<file path="config.mk">
export PLATFORM = asap7
export DESIGN_NAME = coin_collector
export DESIGN_NICKNAME = d
export VERILOG_FILES = /design/src/rtl/coin_collector.sv
export SDC_FILE = /design/constraint.sdc
export NUM_CORES = 1
export LEC_CHECK = 0
export ABC_CLOCK_PERIOD_IN_PS = 1380
export BUFFER_PORTS_ARGS = -buffer_cell BUFx3_ASAP7_75t_R
export CAP_MARGIN = 20
export CORE_UTILIZATION = 45
export CORNER = TC
export CTS_CLUSTER_SIZE = 30
export DETAILED_ROUTE_END_ITERATION = 10
export GPL_TIMING_DRIVEN = 0
export PLACE_DENSITY = 0.66
export SKIP_LAST_GASP = 1
export SYNTH_ARGS = -nofsm -noshare
export SYNTH_HDL_FRONTEND = slang
export SYNTH_SLANG_ARGS = --single-unit
</file>
<file path="constraint.sdc">
# times in ps, capacitances in fF
create_clock -name vga_clock -period 1380 [get_ports vga_clock]
set_input_delay 207 -clock vga_clock [delete_from_list [all_inputs] [get_ports vga_clock]]
set_output_delay 207 -clock vga_clock [all_outputs]
set_load 0.5 [all_outputs]
</file>
<file path="src/rtl/coin_collector.sv">
// Coin pickup tracker: overlap detection, saturating score and tile write-back handshake.
// Optional respawn of collected coins is compiled in with `define COIN_COLLECTOR_RESPAWN_EN.
module coin_collector #(
   parameter int NUM_COINS       = 4,
   parameter int BLOCK_WIDTH     = 40,
   parameter int CHARACTER_WIDTH = 42,
   parameter int SCORE_WIDTH     = 10,
   parameter int COIN_VALUE      = 1,
   parameter int SKY             = 1,
   parameter int TKN             = 4,
   parameter int RESPAWN_CYCLES  = 1000
) (
   input  logic                        vga_clock,
   input  logic                        reset,
   input  logic signed [31:0]          mario_x,
   input  logic signed [31:0]          mario_y,
   input  logic [NUM_COINS*4-1:0]      coin_row,
   input  logic [NUM_COINS*5-1:0]      coin_col,
   input  logic [NUM_COINS-1:0]        coin_en,
   output logic                        tile_req,
   output logic [3:0]                  tile_row,
   output logic [4:0]                  tile_col,
   output logic [7:0]                  tile_data,
   input  logic                        tile_ack,
   output logic [NUM_COINS-1:0]        collected,
   output logic [SCORE_WIDTH-1:0]      score,
   output logic                        coin_event,
   output logic                        all_collected
);

   localparam int IDX_W = (NUM_COINS > 1) ? $clog2(NUM_COINS) : 1;
   localparam int SUM_W = SCORE_WIDTH + 32;
   localparam logic [SUM_W-1:0] SCORE_MAX = {{32{1'b0}}, {SCORE_WIDTH{1'b1}}};

   if (NUM_COINS < 1 || NUM_COINS > 16) begin : g_bad_num_coins
      $error("coin_collector: NUM_COINS must be 1..16");
   end
   if (SKY < 0 || SKY > 255 || TKN < 0 || TKN > 255 || RESPAWN_CYCLES < 0) begin : g_bad_codes
      $error("coin_collector: tile codes must fit 8 bits, RESPAWN_CYCLES >= 0");
   end

   typedef enum logic {IDLE, REQ} wb_state_t;

   wb_state_t            state;
   logic [NUM_COINS-1:0] overlap;
   logic [NUM_COINS-1:0] hit;
   logic [NUM_COINS-1:0] clr_pend;
   logic [3:0]           row_of [NUM_COINS];
   logic [4:0]           col_of [NUM_COINS];
   logic [IDX_W-1:0]     cur_idx;
   logic [IDX_W-1:0]     pick_idx;
   logic                 pick_valid;
   int unsigned          hit_cnt;
   logic [SUM_W-1:0]     score_sum;

`ifdef COIN_COLLECTOR_RESPAWN_EN
   localparam int CNT_W = (RESPAWN_CYCLES > 1) ? $clog2(RESPAWN_CYCLES + 1) : 1;
   logic [NUM_COINS-1:0] rst_pend;
   logic [CNT_W-1:0]     respawn_cnt [NUM_COINS];
   logic                 req_restore;
   logic                 pick_restore;
`endif

   // Half-open interval test: strict compares make edge-touching tiles miss.
   for (genvar i = 0; i < NUM_COINS; i++) begin : g_coin
      logic signed [31:0] tile_x;
      logic signed [31:0] tile_y;
      assign row_of[i]  = coin_row[i*4 +: 4];
      assign col_of[i]  = coin_col[i*5 +: 5];
      assign tile_x     = $signed({27'd0, col_of[i]}) * BLOCK_WIDTH;
      assign tile_y     = $signed({28'd0, row_of[i]}) * BLOCK_WIDTH;
      assign overlap[i] = (mario_x < tile_x + BLOCK_WIDTH) && (mario_x + CHARACTER_WIDTH > tile_x) &&
                          (mario_y < tile_y + BLOCK_WIDTH) && (mario_y + CHARACTER_WIDTH > tile_y);
   end

   assign hit           = overlap & coin_en & ~collected;
   assign all_collected = (|coin_en) && ((collected & coin_en) == coin_en);

   // NOTE: every always_comb output gets a default first so no path can infer a latch.
   always_comb begin
      hit_cnt = 0;
      for (int i = 0; i < NUM_COINS; i++) hit_cnt = hit_cnt + 32'(hit[i]);
      score_sum = SUM_W'(score) + SUM_W'(hit_cnt * COIN_VALUE);
   end

   // Restores are scanned first so any pending clear overrides them.
   always_comb begin
      pick_idx   = '0;
      pick_valid = |clr_pend;
`ifdef COIN_COLLECTOR_RESPAWN_EN
      pick_valid   = pick_valid | (|rst_pend);
      pick_restore = (clr_pend == '0);
      for (int i = NUM_COINS - 1; i >= 0; i--) if (rst_pend[i]) pick_idx = IDX_W'(i);
`endif
      for (int i = NUM_COINS - 1; i >= 0; i--) if (clr_pend[i]) pick_idx = IDX_W'(i);
   end

   always_ff @(posedge vga_clock or negedge reset) begin
      if (!reset) begin
         state      <= IDLE;
         tile_req   <= 1'b0;
         tile_row   <= '0;
         tile_col   <= '0;
         tile_data  <= '0;
         cur_idx    <= '0;
         collected  <= '0;
         clr_pend   <= '0;
         score      <= '0;
         coin_event <= 1'b0;
`ifdef COIN_COLLECTOR_RESPAWN_EN
         rst_pend    <= '0;
         req_restore <= 1'b0;
         for (int i = 0; i < NUM_COINS; i++) respawn_cnt[i] <= '0;
`endif
      end else begin
         coin_event <= |hit;
         score      <= (score_sum > SCORE_MAX) ? SCORE_MAX[SCORE_WIDTH-1:0] : score_sum[SCORE_WIDTH-1:0];
         // NOTE: later non-blocking writes to the same bit win, so the ack path below overrides these.
         collected  <= collected | hit;
         clr_pend   <= clr_pend | hit;
`ifdef COIN_COLLECTOR_RESPAWN_EN
         for (int i = 0; i < NUM_COINS; i++) begin
            if (respawn_cnt[i] != '0) begin
               respawn_cnt[i] <= respawn_cnt[i] - 1'b1;
               if (respawn_cnt[i] == CNT_W'(1)) rst_pend[i] <= 1'b1;
            end
         end
`endif
         case (state)
            IDLE: begin
               if (pick_valid) begin
                  state    <= REQ;
                  tile_req <= 1'b1;
                  cur_idx  <= pick_idx;
                  tile_row <= row_of[pick_idx];
                  tile_col <= col_of[pick_idx];
`ifdef COIN_COLLECTOR_RESPAWN_EN
                  req_restore <= pick_restore;
                  tile_data   <= pick_restore ? 8'(TKN) : 8'(SKY);
`else
                  tile_data <= 8'(SKY);
`endif
               end
            end
            REQ: begin
               if (tile_ack) begin
                  state    <= IDLE;
                  tile_req <= 1'b0;
`ifdef COIN_COLLECTOR_RESPAWN_EN
                  if (req_restore) begin
                     rst_pend[cur_idx]  <= 1'b0;
                     collected[cur_idx] <= 1'b0;
                  end else begin
                     clr_pend[cur_idx] <= 1'b0;
                     if (RESPAWN_CYCLES == 0) rst_pend[cur_idx] <= 1'b1;
                     else respawn_cnt[cur_idx] <= CNT_W'(RESPAWN_CYCLES);
                  end
`else
                  clr_pend[cur_idx] <= 1'b0;
`endif
               end
            end
            default: state <= IDLE;
         endcase
      end
   end

endmodule

</file>
# Word level (Yosys, flattened, before mapping)
# Cells that the tools add are included.
# totals
regBits	33
output_inout_bits	34
elab_cells	105
inputBits	107
# classes
n_lt_le_gt_ge	20
bitwise_logic	10
n_eq_ne	3
reduce_logical	19
n_mux	21
mul	8
add_sub_neg	14
# ops
op	n
32-bit by 11-bit greater-than comparator with 1-bit output	4
32-bit by 12-bit greater-than comparator with 1-bit output	4
32-bit by 12-bit < comparator with 1-bit output	4
32-bit by 13-bit < comparator with 1-bit output	4
32-bit by 7-bit adder with 32-bit output (second input constant)	2
11-bit by 6-bit adder with 12-bit output (second input constant)	4
10-bit by 6-bit adder with 11-bit output (second input constant)	4
5-bit by 3-bit multiplier with 8-bit output (second input constant)	4
4-bit by 3-bit multiplier with 7-bit output (second input constant)	4
4-bit bitwise AND	4
4-bit two-way mux	4
1-bit logical AND	14
4-bit OR reduction	3
10-bit by 4-bit adder with 11-bit output	1
11-bit by 10-bit greater-than comparator with 1-bit output (second input constant)	1
5-bit binary-select mux with 2-bit select	1
10-bit two-way mux	1
5-bit two-way mux	2
4-bit binary-select mux with 2-bit select	1
2-bit two-way mux	4
4-bit NOT	2
4-bit OR	2
1-bit two-way mux	5
3-bit by 1-bit adder with 4-bit output	1
other kinds (12)	15

# Depth between registers and ports, before layout
# Gate-level depths: netlist of run 1.
# depth
ltp_word	14
ltp_mapped	24

# Worst setup path after synthesis of run 1
# OpenSTA, ideal clock, no wires.
# synth_path
kind	input to register
from	input port coin_col[11]
to	register score[9]
n_path_buf	1
t_required_ps	1353.3
path_stages	24
path_slack_ps	278.7
t_arrival_ps	1074.6
path_cell_list	BUFx2 -> XOR2x2 -> AND3x1 -> INVx1 -> FAx1 -> INVx1 -> NOR2x1 -> AND2x2 -> FAx1 -> AND2x2 -> OR4x1 -> AO21x1 -> AO21x1 -> AND3x1 -> OA211x2 -> NAND3x1 -> FAx1 -> AO31x2 -> AND3x1 -> AOI22x1 -> FAx1 -> NAND2x1 -> OR4x1 -> NAND2x1
# synth_via
elab_chain_cells	13
elab_cells_between_ends	14
# synth_rtl
element	line	source
from (decl)	18	input logic [NUM_COINS*5-1:0] coin_col,
5-bit by 3-bit multiplier with 8-bit output *	70	assign tile_x = $signed({27'd0, col_of[i]}) * BLOCK_WIDTH;
11-bit by 6-bit adder with 12-bit output	72	assign overlap[i] = (mario_x < tile_x + BLOCK_WIDTH) && (mario_x + CHARACTER_WIDTH > tile_x) &&
32-bit by 13-bit < comparator with 1-bit output	72	
1-bit logical AND * (2 in a row)	72	
1-bit logical AND *	73	(mario_y < tile_y + BLOCK_WIDTH) && (mario_y + CHARACTER_WIDTH > tile_y);
4-bit bitwise AND * (2 in a row)	76	assign hit = overlap & coin_en & ~collected;
2-bit by 1-bit adder with 3-bit output *	82	for (int i = 0; i < NUM_COINS; i++) hit_cnt = hit_cnt + 32'(hit[i]);
3-bit by 1-bit adder with 4-bit output *	82	
10-bit by 4-bit adder with 11-bit output *	83	score_sum = SUM_W'(score) + SUM_W'(hit_cnt * COIN_VALUE);
11-bit by 10-bit greater-than comparator with 1-bit output	117	score <= (score_sum > SCORE_MAX) ? SCORE_MAX[SCORE_WIDTH-1:0] : score_sum[SCORE_WIDTH-1:0];
10-bit two-way mux *	117	
to (signal assigned)	117	
to (decl)	26	output logic [SCORE_WIDTH-1:0] score,
# Mark *: on every way between the ends. The rest lies on a longest branch, timed or not.
# A chain may end at the register's enable or synchronous reset.

# Final worst setup path of run 1
# layout_path
from	input port coin_col[11]
to	register score[3]
# The elaborated chain is that of the path after synthesis.

==> flow_summary.yaml, run 1 <==
status:
  status: "finished, final reports clean"
floorplan:
  die_y_um: 20.1
  die-width_um: 20.1
  die_area_um2: 402
  rows: 66
  core_um2: 320
  initial_core_util_pct: 45.8
  io_pins: 141
placement:
  place_congestion: 0.615
  io_buffers: 104
  place_hpwl_um: 3300
worst_hold_path:
  min_from: "tile_data[0]"
  hold_end: "tile_data[0]"
  hp-class: "flop to flop"
  hold_depth: 1
synth:
  ys.flop_type: "DFFASRHQNx1"
  synth_seq_cells: 33
  synth_cells: 1336
  synth_warnings: 1
  synth_area_per_cell_um2: 0.110
  yosysUniqueCellTypes: 48
  async_flop_share_pct: 100
  syn_area_um2: 147
  yosysSeqAreaShare_pct: 8.53
timing:
  finalCritPeriodShare_pct: 83.7
  setup_viol: 0
  slew_violations: 0
  layout_min_cycle_time_ps: 1155
  rsz0062_at_grt: "false"
  fin_setup_tns_ps: 0
  skew_ps: 3.53
  worst_slew_pin_slew_ps: 184
  max_freq_mhz: 866
  slew_headroom_pct: 42.5
  final_hold_viol_count: 0
power:
  p_sw_share_pct: 44.9
  total_power_mw: 0.310
  vdd_ir_drop_max_uv: 840
  clkPwrFrac_pct: 7.8
  power_leakage_nw: 122
  powerDensity_nw_per_um2: 1910
  comb_power_share_pct: 74.3
  internal_power_mw: 0.171
  seq_power_share_pct: 17.9
  p_switching_mw: 0.139
setup_path:
  regToRegStartpoint: "collected[0]"
  critPathLaunchType: "input pin"
  cp_data_required_time_ps: 1419
  path_class: "input pin to flop"
  crit_fanout: 7
  reg2reg_to: "score[3]"
  worstSetupEndpointType: "flop"
  rrSetupSlack_ps: 821
  r2r_cells: 12
  critPathArrivalTime_ps: 1194
detailed_routing:
  ant_nets: 0
  num_vias: 13700
  vias_per_cell: 8.44
  drc: 0
  drtPass1Iterations: 4
  wl_per_cell_um: 2.47
  totalWireLength_um: 4000
  drt_iter0_drc: 405
finish:
  syn_to_final_growth_pct: 10.7
  n_fill_cell: 1858
  post_route_cells_drive_above_1_share_pct: 38.3
  diodes: 0
  fin_nets: 1602
clock_network:
  cts-root-buf: "BUFx4"
  insertion_delay_ps: 55
  cts_max_level: 2
  cts_tree: "done"
  cts_resized: 0
  postCtsSetupBuffers: 0
  clkTransAtPathRegs_ps: 20
  cts_made_buffers: 5
  clock_sinks: 33
  cts-hold-fix-buffers: 0
  cts_buffer_depth: 2
grt:
  grt_busiest_layer: "M2"
  grtUsagem2_pct: 29.3
  m3_usage_pct: 23.3
  grt_pass1_wl_um: 6160
  grt.total_usage_pct: 11.6
  use_m4_pct: 1.89
  grt_pass1_vias: 12000
  globalRoute.totalOverflow: 0
  grt_start_max_net_pins: 34
run:
  cap_viol_max_count: 0
## area by class of cell
cell class | instances | area (um2) | area share [%]
inverter | 125 | 5.47 | 3.37
multi-input combinational | 1076 | 120 | 74.2
tie | 40 | 1.75 | 1.08
tap | 132 | 3.85 | 2.37
sequential | 33 | 12.5 | 7.70
timing repair buffer | 104 | 9.10 | 5.60
buffer | 100 | 8.22 | 5.06
clock buffer | 8 | 1.06 | 0.655
## kinds of logic after synthesis
logic type / Yosys count / synth area share, %
flops: 33 / 8.53
buf+inv: 225 / 9.33
fa+ha+maj: 24 / 2.64
simple gates: 556 / 36.7
xor+xnor: 108 / 11.8
other cells: 2 / 0.0596
compound gates: 388 / 30.9
## power groups by stage
stage	clock (mW)	combinational (mW)	sequential [mW]
6_report	0.0241	0.230	0.0556
5_1_grt	0.0252	0.240	0.0565
4_1_cts	0.0244	0.229	0.0556
3_5_place_dp	0	0.229	0.0563
3_3_place_gp	0	0.227	0.0560
2_1_floorplan	0	0.183	0.0545
## sequential cells by signal, summed over array words and instances (netlist names)
signal / flops
collected: 4
tile_data: 1
tile_req: 1
state: 1
tile_col: 5
score: 10
clr_pend: 4
tile_row: 4
coin_event: 1
cur_idx: 2
## critical path, cell delays in order
cell	delay, ps
BUFx2	24
XOR2x2	47
AND3x1	27
INVx1	13
FAx1	117
INVx1	63
NOR2x1	35
AND2x2	31
FAx1	62
AND2x2	35
OR4x1	37
AO21x1	23
AO21x1	31
AND3x1	20
OA211x2	36
NAND3x1	29
FAx1	129
OR5x1	69
AND3x1	22
AOI22x1	18
FAx1	35
AND2x2	35
XNOR2x2	28
AO21x1	15
## synth_stat cells, types with 2 or more instances
cell type | instances | area (um2)
AND2x2 | 76 | 6.65
AND2x4 | 3 | 0.437
AND3x1 | 101 | 8.84
AND3x2 | 2 | 0.204
AND4x1 | 55 | 5.61
AND4x2 | 2 | 0.233
AND5x1 | 25 | 2.92
AND5x2 | 2 | 0.583
AO211x2 | 6 | 1.40
AO21x1 | 111 | 9.71
AO221x1 | 18 | 2.62
AO22x1 | 16 | 2.10
AO31x2 | 8 | 1.87
AO32x1 | 27 | 3.15
AOI211x1 | 6 | 1.05
AOI21x1 | 24 | 2.80
AOI221x1 | 3 | 0.612
AOI22x1 | 18 | 2.62
BUFx2 | 80 | 5.83
BUFx3 | 8 | 0.700
BUFx4f | 2 | 0.233
BUFx6f | 10 | 1.46
DFFASRHQNx1 | 33 | 12.5
FAx1 | 10 | 2.04
INVx1 | 125 | 5.47
MAJx2 | 14 | 1.84
NAND2x1 | 102 | 8.92
NAND3x1 | 23 | 3.69
NOR2x1 | 42 | 3.67
NOR3x1 | 6 | 0.962
OA211x2 | 43 | 5.02
OA21x2 | 58 | 5.92
OA22x2 | 6 | 0.875
OA31x2 | 2 | 0.437
OAI21x1 | 33 | 3.85
OAI22x1 | 5 | 0.729
OR2x2 | 23 | 2.01
OR3x1 | 40 | 3.50
OR4x1 | 44 | 4.49
OR5x1 | 10 | 1.17
XNOR2x2 | 75 | 12.0
XOR2x2 | 33 | 5.29
## metal layers
layer	share of wire (%)	vias to the layer above	routed length, um
M7	0	-	0
M6	0	0	0
M5	1.7	0	67
M4	12	78	465
M3	48	993	1920
M2	39	7466	1550
M1	-	5120	-
## worst max path at each step
stage / depth (start not counted) / endpoint / start / slack, ps
finish: 24 / score[3] / coin_col[11] / 225
global placement: 24 / score[3] / coin_col[11] / 181
CTS: 24 / score[3] / coin_col[11] / 228
global route: 24 / score[3] / coin_col[11] / 182
detailed placement: 24 / score[3] / coin_col[11] / 168
floorplan: 24 / score[9] / coin_col[11] / 279
## cells in the final DEF, fill, tap and decap left out, drive strengths merged, types with 33 or more instances in the layout
master and count:
BUF 212, INV 125, AO21 112, AND3 103, NAND2 102, AND2 79, XNOR2 75, OA21 58
AND4 57, OR4 44, OA211 43, NOR2 42, OR3 40, XOR2 33, OAI21 33, DFFASRHQN 33
TIEHI 33
## metrics by stage
step / cell area, um2 / instances / util (%) / setup WS (ps) / hold WS, ps
floorplan: 148 / 1374 / - / 279 / 53.9
global placement: 161 / 1610 / 50.3 / 181 / 56.0
detailed placement: 161 / 1610 / 50.3 / 168 / 56.4
CTS: 162 / 1618 / 50.7 / 228 / 56.5
global route: 162 / 1618 / 50.7 / 182 / 58.4
finish: 162 / 1618 / 50.7 / 225 / 55.7
Note: power is estimated with default switching activity, not from simulation.
==> run 2, diff against run 1 <==
- ABC_AREA: unset -> 1
- ABC_CLOCK_PERIOD_IN_PS: 1380 -> 1155
- clock period: 1380 -> 1155 ps (I/O delays scaled with it)
==> run 2 against run 1 <==
  * Setup slack gained 23 ps
  * Critical path depth grew 1
  * Global-route usage shrank 1.6 points
  * Sequential share of layout area shrank 0.19 points
  * Largest cell class unchanged
  * Total power shrank 14%
  * Via count shrank 13%
  * Die area grew 2.7%
  * Core utilization shrank 0.23 points
  * Non-clock buffer count shrank 55
  * First-iteration DRC count shrank 63%
  * Synthesized area grew 3.0%
==> flow_summary.yaml, run 2 <==
floorplan:
  die-width_um: 20.3
  initial_core_util_pct: 45.7
  die_y_um: 20.3
  core_um2: 330
  die_area_um2: 413
  io_pins: 141
  rows: 67
timing:
  setup_viol: 0
  layout_min_cycle_time_ps: 907
  hold_slack_ps: 58.8
  finalCritPeriodShare_pct: 78.6
  slew_headroom_pct: 55.7
  slew_violations: 0
  rsz0062_at_grt: "false"
  max_freq_mhz: 1100
  fin_setup_tns_ps: 0
  final_hold_viol_count: 0
  skew_ps: 3.59
  worst_slew_pin_slew_ps: 142
setup_path:
  cp_slowest_cell: "FAx1"
  cp_data_required_time_ps: 1190
  critPathArrivalTime_ps: 942
  path_class: "input pin to flop"
  path_buf_inv: 5
  worstSetupEndpointType: "flop"
  crit_cells: 25
  crit_fanout: 7
  r2r_cells: 15
  critPathLaunchType: "input pin"
  critPathTopFamily: "simple AND/OR/NAND/NOR gates"
  max_stage_delay_ps: 87
status:
  status: "finished, final reports clean"
finish:
  regMostFlops: "score"
  largest_reg_flops: 10
  syn_to_final_growth_pct: 10.3
  final_cell_mix: "NAND2x1, NOR2x1, INVx1"
  diodes: 0
  fin_nets: 1714
  post_route_cells_drive_above_1_share_pct: 27.7
  reg_top3: "score x10, tile_col x5"
  final_common_cell: "NAND2x1"
  fin_util_pct: 50.4
detailed_routing:
  totalWireLength_um: 3440
  vias_per_cell: 6.84
  num_vias: 11800
  ant_nets: 0
  wl_per_cell_um: 1.99
  drc: 0
  drtPass1Iterations: 4
  drt_iter0_drc: 148
clock_network:
  cts_buffer_depth: 2
  clock_sinks: 33
  cts_resized: 0
  cts-root-buf: "BUFx4"
  insertion_delay_ps: 54
  clkTransAtPathRegs_ps: 20
  cts_tree: "done"
  postCtsSetupBuffers: 0
  cts_made_buffers: 5
  cts-hold-fix-buffers: 0
  cts_max_level: 2
placement:
  io_buffers: 105
  place_congestion: 0.583
  place_hpwl_um: 3070
synth:
  yosysUniqueCellTypes: 49
  synth.largest_area_cell: "NAND2x1"
  synth_cells: 1447
  netlist.area_leader.share_pct: 16.0
  synth_most_common_cell: "NAND2x1"
  synth_area_per_cell_um2: 0.104
  synthTopCellsByArea: "NAND2x1, NOR2x1, XOR2x2, DFFASRHQNx1, OAI21x1"
  synth_warnings: 1
  syn_area_um2: 151
  yosys-top-cells-count: "NAND2x1, NOR2x1, INVx1, OAI21x1, XOR2x2"
  synth_seq_cells: 33
  ys.flop_type: "DFFASRHQNx1"
  yosysSeqAreaShare_pct: 8.28
  async_flop_share_pct: 100
grt:
  grt_pass1_wl_um: 5400
  grt_pass1_vias: 11300
  grt.total_usage_pct: 10.0
  grt_start_max_net_pins: 34
  globalRoute.totalOverflow: 0
worst_hold_path:
  hp-class: "flop to flop"
  hold_depth: 1
power:
  power_leakage_nw: 122
  powerDensity_nw_per_um2: 1600
  vdd_ir_drop_max_uv: 619
run:
  cap_viol_max_count: 0
run 2: area by class of cell:
cell class | count | area (um2)
buffer | 44 | 3.48
inverter | 217 | 9.78
multi-input combinational | 1151 | 125
sequential | 33 | 12.5
timing repair buffer | 105 | 9.19
tie | 40 | 1.75
tap | 134 | 3.91
fill | 1919 | 164
clock buffer | 7 | 0.758
run 2: cell families (layout without fill, tap and decap cells):
logic type                 Yosys count  in the layout  synth area share, %
xor gates and xnor gates           109            109                 11.6
AOI/OAI and AO/OA                  311            311                 23.2
other                                2             40               0.0579
and+or+nand+nor                    715            715                 46.2
DFF                                 33             33                 8.28
buffers and inverters              261            373                 8.78
adders and majority gates           16             16                 1.87
run 2: per-stage QoR:
stage	worst slack, ps	instances	cell area (um2)	total power [mW]
after global placement	193	1724	166	0.242
after detailed placement	183	1724	166	0.244
after global routing	207	1731	167	0.277
final	248	1731	167	0.266
after CTS	244	1731	167	0.266
after floorplan	263	1485	153	0.206
run 2: path summary, 6_finish.rpt:
path,startpoint,end,slack [ps]
max,coin_col[1],score[6],248
min,tile_req,tile_req,59
max reg2reg,collected[0],score[6],655
min reg2reg,tile_req,tile_req,59
max in group asynchronous,reset,tile_col[0],994
min in group asynchronous,reset,score[6],126
run 2: report_power, final:
part	internal (mW)	total (mW)	leakage [nW]	switching, mW
clock	0.0116	0.0225	0.904	0.0109
sequential	0.0371	0.0408	5.69	0.00364
combinational	0.0885	0.203	115	0.114
total	0.137	0.266	122	0.129
run 2: per-layer routing:
layer	track usage [%]	vias to the layer above	routed length [um]
M7	0	-	0
M6	0	0	0
M5	1.93	0	118
M4	1.26	102	258
M3	22.4	505	1790
M2	22.5	6394	1270
M1	-	4847	-
==> run 3, diff against run 2 <==
- ABC_CLOCK_PERIOD_IN_PS: 1155 -> 810
- PLACE_DENSITY: 0.66 -> 0.68
- clock period: 1155 -> 810 ps (I/O delays scaled with it)
==> run 3 against run 2 <==
  * Count of clock-buffer cells in the layout shrank 1
  * Critical endpoint unchanged
  * Combinational power grew 42%
  * Die area stayed put
==> flow_summary.yaml, run 3 (synthesis gave the netlist of run 2 again) <==
clock_network:
  cts-root-buf: "BUFx4"
  insertion_delay_ps: 56
  cts_resized: 0
  cts_max_level: 2
  cts-hold-fix-buffers: 0
  clock_sinks: 33
  clkTransAtPathRegs_ps: 21
  cts_buffer_depth: 2
  cts_tree: "done"
  cts_made_buffers: 5
setup_path:
  path_buf_inv: 4
  crit_fanout: 7
  cp_slowest_cell: "FAx1"
  critPathLaunchType: "input pin"
  cp_data_required_time_ps: 846
  max_stage_delay_ps: 66
  crit_chain: "BUFx3 -> XOR2x2 -> NAND2x1 -> FAx1 -> INVx1 -> OR2x2 -> NOR2x1 -> FAx1 -> AOI22x1 -> OA211x2 -> OAI21x1 -> AOI21x1 -> OAI21x1 -> NAND3x1 -> NOR3x1 -> NAND3x2 -> FAx1 -> INVx1 -> OR3x1 -> AND2x2 -> FAx1 -> AND4x1 -> INVx1 -> AOI22x1"
  critPathTopFamily: "simple AND/OR/NAND/NOR gates"
  path_class: "input pin to flop"
  critPathArrivalTime_ps: 813
  worstSetupEndpointType: "flop"
  crit_top_cell: "FAx1"
finish:
  regMostFlops: "score"
  syn_to_final_growth_pct: 10.6
  post_route_cells_drive_above_1_share_pct: 27.9
  final_common_cell: "NAND2x1"
  diodes: 0
  final_cells: 1733
  n_fill_cell: 1961
  fin_area_um2: 167
  regArea_um2: 12.5
  largest_reg_flops: 10
  final_cell_mix: "NAND2x1, NOR2x1, INVx1"
  fin_nets: 1715
  reg_top3: "score x10, tile_col x5"
  multi_input_area_um2: 125
floorplan:
  die_y_um: 20.3
  die-width_um: 20.3
  rows: 67
  die_area_um2: 413
  initial_core_util_pct: 45.7
  core_um2: 330
  io_pins: 141
detailed_routing:
  wl_m4_um: 263
  ant_nets: 0
  drt_iter0_drc: 189
  dr_wl_m3_um: 1770
  drtPass1Iterations: 4
  drt-m2-wl_um: 1280
  drc: 0
  num_vias: 12100
  vias_per_cell: 6.98
  wl_per_cell_um: 1.98
  totalWireLength_um: 3430
worst_hold_path:
  hp-class: "flop to flop"
placement:
  placed_area_um2: 166
  io_buffers: 105
  place_inst: 1724
  place_hpwl_um: 3070
  place_congestion: 0.591
power:
  powerDensity_nw_per_um2: 2280
  vdd_ir_drop_max_uv: 961
  power_leakage_nw: 123
timing:
  worst_slew_pin_slew_ps: 140
  slew_violations: 0
  skew_ps: 3.89
  final_hold_viol_count: 0
  layout_min_cycle_time_ps: 777
  max_freq_mhz: 1290
  slew_headroom_pct: 56.2
  hold_slack_ps: 60.6
  setup_viol: 0
  finalCritPeriodShare_pct: 96.0
  fin_setup_tns_ps: 0
  rsz0062_at_grt: "false"
grt:
  grt.total_usage_pct: 9.95
  grt_pass1_vias: 11100
  grt_start_max_net_pins: 34
  globalRoute.totalOverflow: 0
  grt_pass1_wl_um: 5350
run:
  cap_viol_max_count: 0
status:
  status: "finished, final reports clean"
==> run 3: cell types whose count changed in the layout (fill, tap and decap cells not counted) <==
| cell | delta |
|---|---|
| INVx2 | +1 |
| AND2x4 | +2 |
| BUFx12f | +1 |
| AND2x2 | -2 |
| BUFx2 | -2 |
| BUFx3 | +1 |
| INVx4 | +1 |
| INVx3 | +1 |
| INVx1 | -1 |
==> run 3: final cells by class <==
class                      count  area share [%]
clock buffer                   6           0.410
sequential                    33            7.49
clock inverter                 2          0.0960
tap                          134            2.34
tie                           40            1.05
buffer                        44            2.20
multi-input combinational   1151            75.0
timing repair buffer         106            5.55
inverter                     217            5.86
==> run 3: final timing paths <==
check | slack, ps | depth (start not counted) | to | start
max | 33 | 24 | score[6] | coin_col[11]
min | 61 | 1 | tile_req | tile_req
max reg2reg | 322 | 15 | score[6] | collected[0]
min reg2reg | 61 | 1 | tile_req | tile_req
max in group asynchronous | 706 | 1 | clr_pend[0] | reset
min in group asynchronous | 72 | 1 | score[7] | reset
==> run 3: layer usage <==
| metal | vias up | track usage (%) |
|---|---|---|
| M5 | 2 | 2.09 |
| M3 | 571 | 21.8 |
| M7 | - | 0 |
| M6 | 0 | 0 |
| M4 | 98 | 1.34 |
| M1 | 4851 | - |
| M2 | 6572 | 22.5 |
==> run 3: what timing repair did <==
action | 4_1_cts | 5_1_grt
setup buffers | 1 | 0
gates cloned | 0 | 0
pin swaps | 1 | 4
endpoints found under the setup margin | 3 | 1
==> run 3: worst register-to-register path, stage by stage (launching register included) <==
cell and delay, ps:
DFFASRHQNx1 78, NAND2x1 30, NOR2x1 19, OAI21x1 11, NOR2x1 17, OAI21x1 11
NOR3x1 27, INVx2 27, FAx1 50, INVx1 20, OR3x1 41, AND2x2 28
FAx1 36, AND4x1 47, INVx1 14, AOI22x1 16
==> run 3: power by group <==
group	total (mW)	switching, mW	internal [mW]
combinational	0.289	0.162	0.127
clock	0.0339	0.0175	0.0163
sequential	0.0578	0.00490	0.0529
==> run 3: stage by stage <==
stage	power, mW	util, %	setup WS, ps
finish	0.381	50.6	32.6
floorplan	0.294	-	-3.63
global route	0.397	50.6	0.513
global placement	0.345	50.3	-78.1
CTS	0.382	50.6	23.2
detailed placement	0.348	50.3	-87.8
